==> src/rtl/pool_stream_engine.sv <==
// rtl/pool_stream_engine.sv - streaming 2x2/4x4 max/average pooling engine with internal row buffer
module pool_stream_engine #(
    parameter int DATA_WIDTH = 16,
    parameter int MAX_WIDTH  = 64,
    parameter int MAX_HEIGHT = 64
) (
    input  logic                               clk,
    input  logic                               nrst,
    input  logic                               start,
    input  logic                               cfg_mode,
    input  logic                               cfg_win,
    input  logic [$clog2(MAX_WIDTH + 1)-1:0]   cfg_width,
    input  logic [$clog2(MAX_HEIGHT + 1)-1:0]  cfg_height,
    input  logic                               in_valid,
    output logic                               in_ready,
    input  logic [DATA_WIDTH-1:0]              in_data,
    output logic                               out_valid,
    input  logic                               out_ready,
    output logic [DATA_WIDTH-1:0]              out_data,
    output logic                               busy,
    output logic                               done
);

    localparam int WW    = $clog2(MAX_WIDTH + 1);
    localparam int HW    = $clog2(MAX_HEIGHT + 1);
    localparam int ACC_W = DATA_WIDTH + 4;
    localparam int NBUF  = MAX_WIDTH / 2;
    localparam int GW    = $clog2(NBUF);

    typedef enum logic [1:0] {
        S_IDLE,
        S_RUN,
        S_FLUSH,
        S_DONE
    } state_t;

    state_t state, state_nxt;

    logic                    mode_q;
    logic                    win_q;
    logic [WW-1:0]           width_q;
    logic [HW-1:0]           height_q;
    logic [WW-1:0]           col;
    logic [HW-1:0]           row;
    logic signed [ACC_W-1:0] row_buf [NBUF];

    logic [WW-1:0]           kmask_w;
    logic [HW-1:0]           kmask_h;
    logic [WW-1:0]           kstart_w;
    logic [HW-1:0]           kstart_h;
    logic                    accept;
    logic                    in_region;
    logic                    win_first;
    logic                    win_last;
    logic                    last_pix;
    logic [GW-1:0]           g;
    logic signed [ACC_W-1:0] pix_ext;
    logic signed [ACC_W-1:0] acc_cur;
    logic signed [ACC_W-1:0] acc_upd;
    logic signed [ACC_W-1:0] acc_shift;
    logic [DATA_WIDTH-1:0]   pooled;

    // Window geometry: K-1 masks from the latched window, K itself from the incoming config
    assign kmask_w  = win_q ? WW'(3) : WW'(1);
    assign kmask_h  = win_q ? HW'(3) : HW'(1);
    assign kstart_w = cfg_win ? WW'(4) : WW'(2);
    assign kstart_h = cfg_win ? HW'(4) : HW'(2);

    assign in_ready = (state == S_RUN) && (!out_valid || out_ready);
    assign busy     = (state == S_RUN) || (state == S_FLUSH);
    assign done     = (state == S_DONE);
    assign accept   = in_valid && in_ready;

    // Pixels right of WE or below HE belong to no complete window and are dropped
    assign in_region = (col < (width_q & ~kmask_w)) && (row < (height_q & ~kmask_h));
    assign win_first = ((col & kmask_w) == '0) && ((row & kmask_h) == '0);
    assign win_last  = ((col & kmask_w) == kmask_w) && ((row & kmask_h) == kmask_h);
    assign last_pix  = (col == width_q - 1'b1) && (row == height_q - 1'b1);

    assign g       = win_q ? GW'(col >> 2) : GW'(col >> 1);
    assign pix_ext = {{(ACC_W - DATA_WIDTH){in_data[DATA_WIDTH-1]}}, in_data};
    assign acc_cur = row_buf[g];

    // Fold the current pixel into its window's partial result
    always_comb begin
        acc_upd = pix_ext;
        if (!win_first) begin
            if (mode_q)
                acc_upd = acc_cur + pix_ext;
            else
                acc_upd = (pix_ext > acc_cur) ? pix_ext : acc_cur;
        end
    end

    // Average divides by K*K with an arithmetic shift so negative sums floor toward -inf
    assign acc_shift = win_q ? (acc_upd >>> 4) : (acc_upd >>> 2);
    assign pooled    = mode_q ? DATA_WIDTH'(acc_shift) : DATA_WIDTH'(acc_upd);

    // State register
    always_ff @(posedge clk or negedge nrst) begin
        if (!nrst)
            state <= S_IDLE;
        else
            state <= state_nxt;
    end

    // Next-state logic; maps smaller than one window finish without running
    always_comb begin
        state_nxt = state;
        case (state)
            S_IDLE: begin
                if (start) begin
                    if ((cfg_width < kstart_w) || (cfg_height < kstart_h))
                        state_nxt = S_DONE;
                    else
                        state_nxt = S_RUN;
                end
            end
            S_RUN: begin
                if (accept && last_pix)
                    state_nxt = S_FLUSH;
            end
            S_FLUSH: begin
                if (!out_valid || out_ready)
                    state_nxt = S_DONE;
            end
            S_DONE: begin
                state_nxt = S_IDLE;
            end
            default: begin
                state_nxt = S_IDLE;
            end
        endcase
    end

    // Config latch, raster counters, row buffer and output register
    always_ff @(posedge clk or negedge nrst) begin
        if (!nrst) begin
            mode_q    <= 1'b0;
            win_q     <= 1'b0;
            width_q   <= '0;
            height_q  <= '0;
            col       <= '0;
            row       <= '0;
            out_valid <= 1'b0;
            out_data  <= '0;
            for (int i = 0; i < NBUF; i++)
                row_buf[i] <= '0;
        end else begin
            if ((state == S_IDLE) && start) begin
                mode_q   <= cfg_mode;
                win_q    <= cfg_win;
                width_q  <= cfg_width;
                height_q <= cfg_height;
                col      <= '0;
                row      <= '0;
            end
            if (accept) begin
                if (col == width_q - 1'b1) begin
                    col <= '0;
                    row <= row + 1'b1;
                end else begin
                    col <= col + 1'b1;
                end
                if (in_region)
                    row_buf[g] <= acc_upd;
            end
            if (out_valid && out_ready)
                out_valid <= 1'b0;
            if (accept && in_region && win_last) begin
                out_valid <= 1'b1;
                out_data  <= pooled;
            end
        end
    end

endmodule

==> config.mk <==
export PLATFORM = ihp-sg13g2
export DESIGN_NAME = pool_stream_engine
export DESIGN_NICKNAME = d
export VERILOG_FILES = /design/src/rtl/pool_stream_engine.sv
export SDC_FILE = /design/constraint.sdc
export NUM_CORES = 2
export LEC_CHECK = 0
export BUFFER_PORTS_ARGS = -buffer_cell sg13g2_buf_2
export CAP_MARGIN = 20
export CORE_AREA = 18 18 300 444
export DETAILED_ROUTE_END_ITERATION = 8
export DIE_AREA = 0 0 318 462
export PLACE_DENSITY = 0.83
export SLEW_MARGIN = 25
export SYNTH_ARGS = -nofsm -noshare
export SYNTH_HDL_FRONTEND = slang
export SYNTH_SLANG_ARGS = --single-unit
==> constraint.sdc <==
create_clock -name clk -period 5.4 [get_ports clk]
set_clock_uncertainty 0.15 [all_clocks]
set_input_delay 0.81 -clock clk [delete_from_list [all_inputs] [get_ports clk]]
set_output_delay 0.81 -clock clk [all_outputs]
set_load 0.02 [all_outputs]
==> flow_summary.toml <==
[routing]
wirelength_mm = 162
route.metal4.wl_mm = 24.7
viasPerCell = 8.07
metal2_length_mm = 76.8
ant_nets = 0
dr_wl_metal3_mm = 60.5
firstDrtPassIters = 5
route.detailed.drc = 0
drt_iter0_drc = 3243
vias = 30800
wire_per_inst_um = 42.4

[clock_network]
root_buffer = "buf_16"
numCtsBuffers = 104
clock_latency_ns = 0.34
holdBufCountCts = 0
path_clk_slew_ns = 0.02
htreeDepth = 4
clockBufferDepth = 3
clock-sinks = 689
cts_tree = "done"

[worst_setup_path]
crit_required_ns = 5.47
rr_startpoint = "win_q"
critPathKind = "reg -> reg"
slowest_delay_ns = 0.38
crit_path_start = "win_q"
crit_path_end_kind = "flip-flop"
path_max_fanout = 8
path_cells = "buf_2 > buf_2 > mux2_1 > buf_2 > buf_1 > buf_1 > mux2_1 > a221oi_1 > a22oi_1 > or4_1 > nor2_2 > a22oi_1 > nor3_1 > and4_1 > a221oi_1 > buf_2 > nor2_2 > buf_1 > a221oi_1 > o21ai_1 > buf_2 > buf_1 > buf_1 > mux2_1"
cp_slowest_cell = "or4_1"
critPathLaunchType = "flip-flop"
arrival_ns = 5.18
reg2reg_depth = 24

[finish]
antenna_cells = 0
nNetsFinal = 3853
ff_latch_area_um2 = 33800
nFillCells = 5362
layout-drive-gt1-share_pct = 7.11
area_growth_pct = 8.47
layout_common_cells = "mux2_1 (753), dfrbpq_1 (689), buf_1 (520)"
final_common_cell = "mux2_1"
multi_input_area_um2 = 30000

[grt]
grtUsageTotal_pct = 14.0
grt_first_pass_wirelength_mm = 235
grt_pass1_vias = 28800
antenna_found_initial = 1
grt_max_degree = 17
gr-total-overflow = 0

[sta]
setup_ws_ns = 0.289
drv_fanout = 1
slew_headroom_pct = 63.5
hold_viol = 0
timing.fmax_mhz = 196
rsz0062_at_grt = "no"
period_minus_slack_ns = 5.11
finalCritPeriodShare_pct = 94.7
tightestPinTransition_ns = 0.915
setup-tns-final_ns = 0
slew_viol_final = 0
final-setup-viol-count = 0

[place]
dpl.hpwl_mm = 121
io_buffer_count = 56
dp_slack_ns = 0.312
routabilityCongestion = 0.535

[synthesis]
ys_types = 39
synth_area_per_cell_um2 = 19.8
syn_area_um2 = 68600
ys_ff_latch = 689
netlist_instances = 3469
synth_nets = 3506
ys.warnings.count = 1
ys_seq_area_share_pct = 49.2

[floorplanning]
nWellTaps = 0
core.rowCount = 112
core-area_um2 = 119000
die_w_um = 318
initial_core_util_pct = 57.5
die_h_um = 462
die_area_um2 = 147000
num_io_pins = 57

[hold_path]
hold_depth = 2
hold_class = "reg -> reg"
worstHoldStart = "row_buf[118]"

[power]
ir_drop_uv = 3860
power_density_nw_per_um2 = 208
leakagePower_uw = 3.38

[run_status]
outcome = "finished, violations left"
violations = "fanout limit"

[run]
cap_viol_max_count = 0
[sequential cells by signal, indices dropped and copies added, names as in the netlist]
signal     flops
col            7
height_q       7
mode_q         1
out_data      16
out_valid      1
row            7
row_buf      640
state          2
width_q        7
win_q          1
[area by class of cell]
cell class / count / share of cell area, %
Clock buffer: 114 / 6.95
Sequential cell: 689 / 45.3
Inverter: 56 / 0.419
Clock inverter: 1 / 0.00731
Timing Repair Buffer: 653 / 6.92
Multi-Input combinational cell: 2312 / 40.4
[repair_timing]
item                       in CTS  in global routing
setup endpoints to repair       0                 69
setup buffers                   0                  3
resized for setup               0                  1
[worst max-delay path: cells and delay by family, from the launching register on]
kind	cells	cell delay [ns]
AOI/OAI and AO/OA	6	0.98
buffers and inverters	10	1.87
DFF	1	0.23
muxes	3	0.69
and+or+nand+nor	5	1.06
[cell families after synthesis]
logic type / count (synthesis) / share of synthesized area (%)
muxes: 810 / 23.1
and+or+nand+nor: 845 / 10.8
AOI/OAI and AO/OA: 625 / 9.24
xor gates and xnor gates: 32 / 0.677
DFF: 689 / 49.2
buffers and inverters: 468 / 7.04
[report_power, final]
group / internal [µW] / switching [µW]
clock network: 3060 / 1540
logic: 1600 / 2260
registers: 6950 / 43.4
[routing by layer]
layer / up-vias / track usage (%) / part of all wire (%)
Metal2: 14700 / 35.7 / 47
Metal3: 2336 / 18.3 / 37
Metal4: 56 / 4.28 / 15
Metal1: 13700 / - / -
Metal5: - / 0 / 0.20
[through the flow]
step           util (%)  area [µm²]  total power (µW)  std cells  hold WS (ns)
2_1_floorplan         -       68600             10000       3469         0.112
3_3_place_gp       58.0       69200             10700       3706         0.120
3_5_place_dp       58.0       69200             10800       3707         0.126
4_1_cts            62.4       74400             15300       3822         0.133
5_1_grt            62.4       74400             15800       3825         0.144
6_report           62.4       74400             15500       3825         0.133
[synthesized netlist by cell type]
library cell | instances | area (µm²)
nor4_2 | 8 | 174
nand2_1 | 366 | 2660
inv_1 | 54 | 294
a221oi_1 | 38 | 552
inv_2 | 1 | 7.26
and3_1 | 8 | 102
nor2b_2 | 2 | 25.4
mux2_1 | 753 | 13700
nor2_2 | 4 | 43.5
nand3b_1 | 20 | 254
nor2_1 | 79 | 573
nor4_1 | 22 | 240
a21oi_1 | 81 | 735
buf_2 | 128 | 1160
nand2b_1 | 35 | 318
buf_16 | 5 | 227
a22oi_1 | 195 | 2120
and2_1 | 55 | 499
nand3_1 | 71 | 644
or4_1 | 7 | 102
buf_4 | 49 | 711
mux4_1 | 57 | 2170
xor2_1 | 5 | 72.6
inv_4 | 1 | 10.9
nand4_1 | 28 | 305
buf_8 | 46 | 1090
a21oi_2 | 4 | 58.1
buf_1 | 184 | 1340
or2_1 | 23 | 209
o21ai_1 | 280 | 2540
xnor2_1 | 27 | 392
nand2_2 | 1 | 10.9
and4_1 | 20 | 290
nor2b_1 | 40 | 363
a21o_1 | 27 | 343
or3_1 | 16 | 203
nor3_2 | 3 | 49.0
nor3_1 | 37 | 336
dfrbpq_1 | 689 | 33800
[worst paths after layout]
path | slack, ns | endpoint
min in group asynchronous | 0.81 | row_buf[607]
worst min register to register | 0.13 | row_buf[118]
max in group asynchronous | 3.01 | row_buf[493]
worst min-delay path | 0.13 | row_buf[118]
worst max register to register | 0.29 | row_buf[424]
worst max-delay path | 0.29 | row_buf[424]
Power figures use the tool's default switching activity.
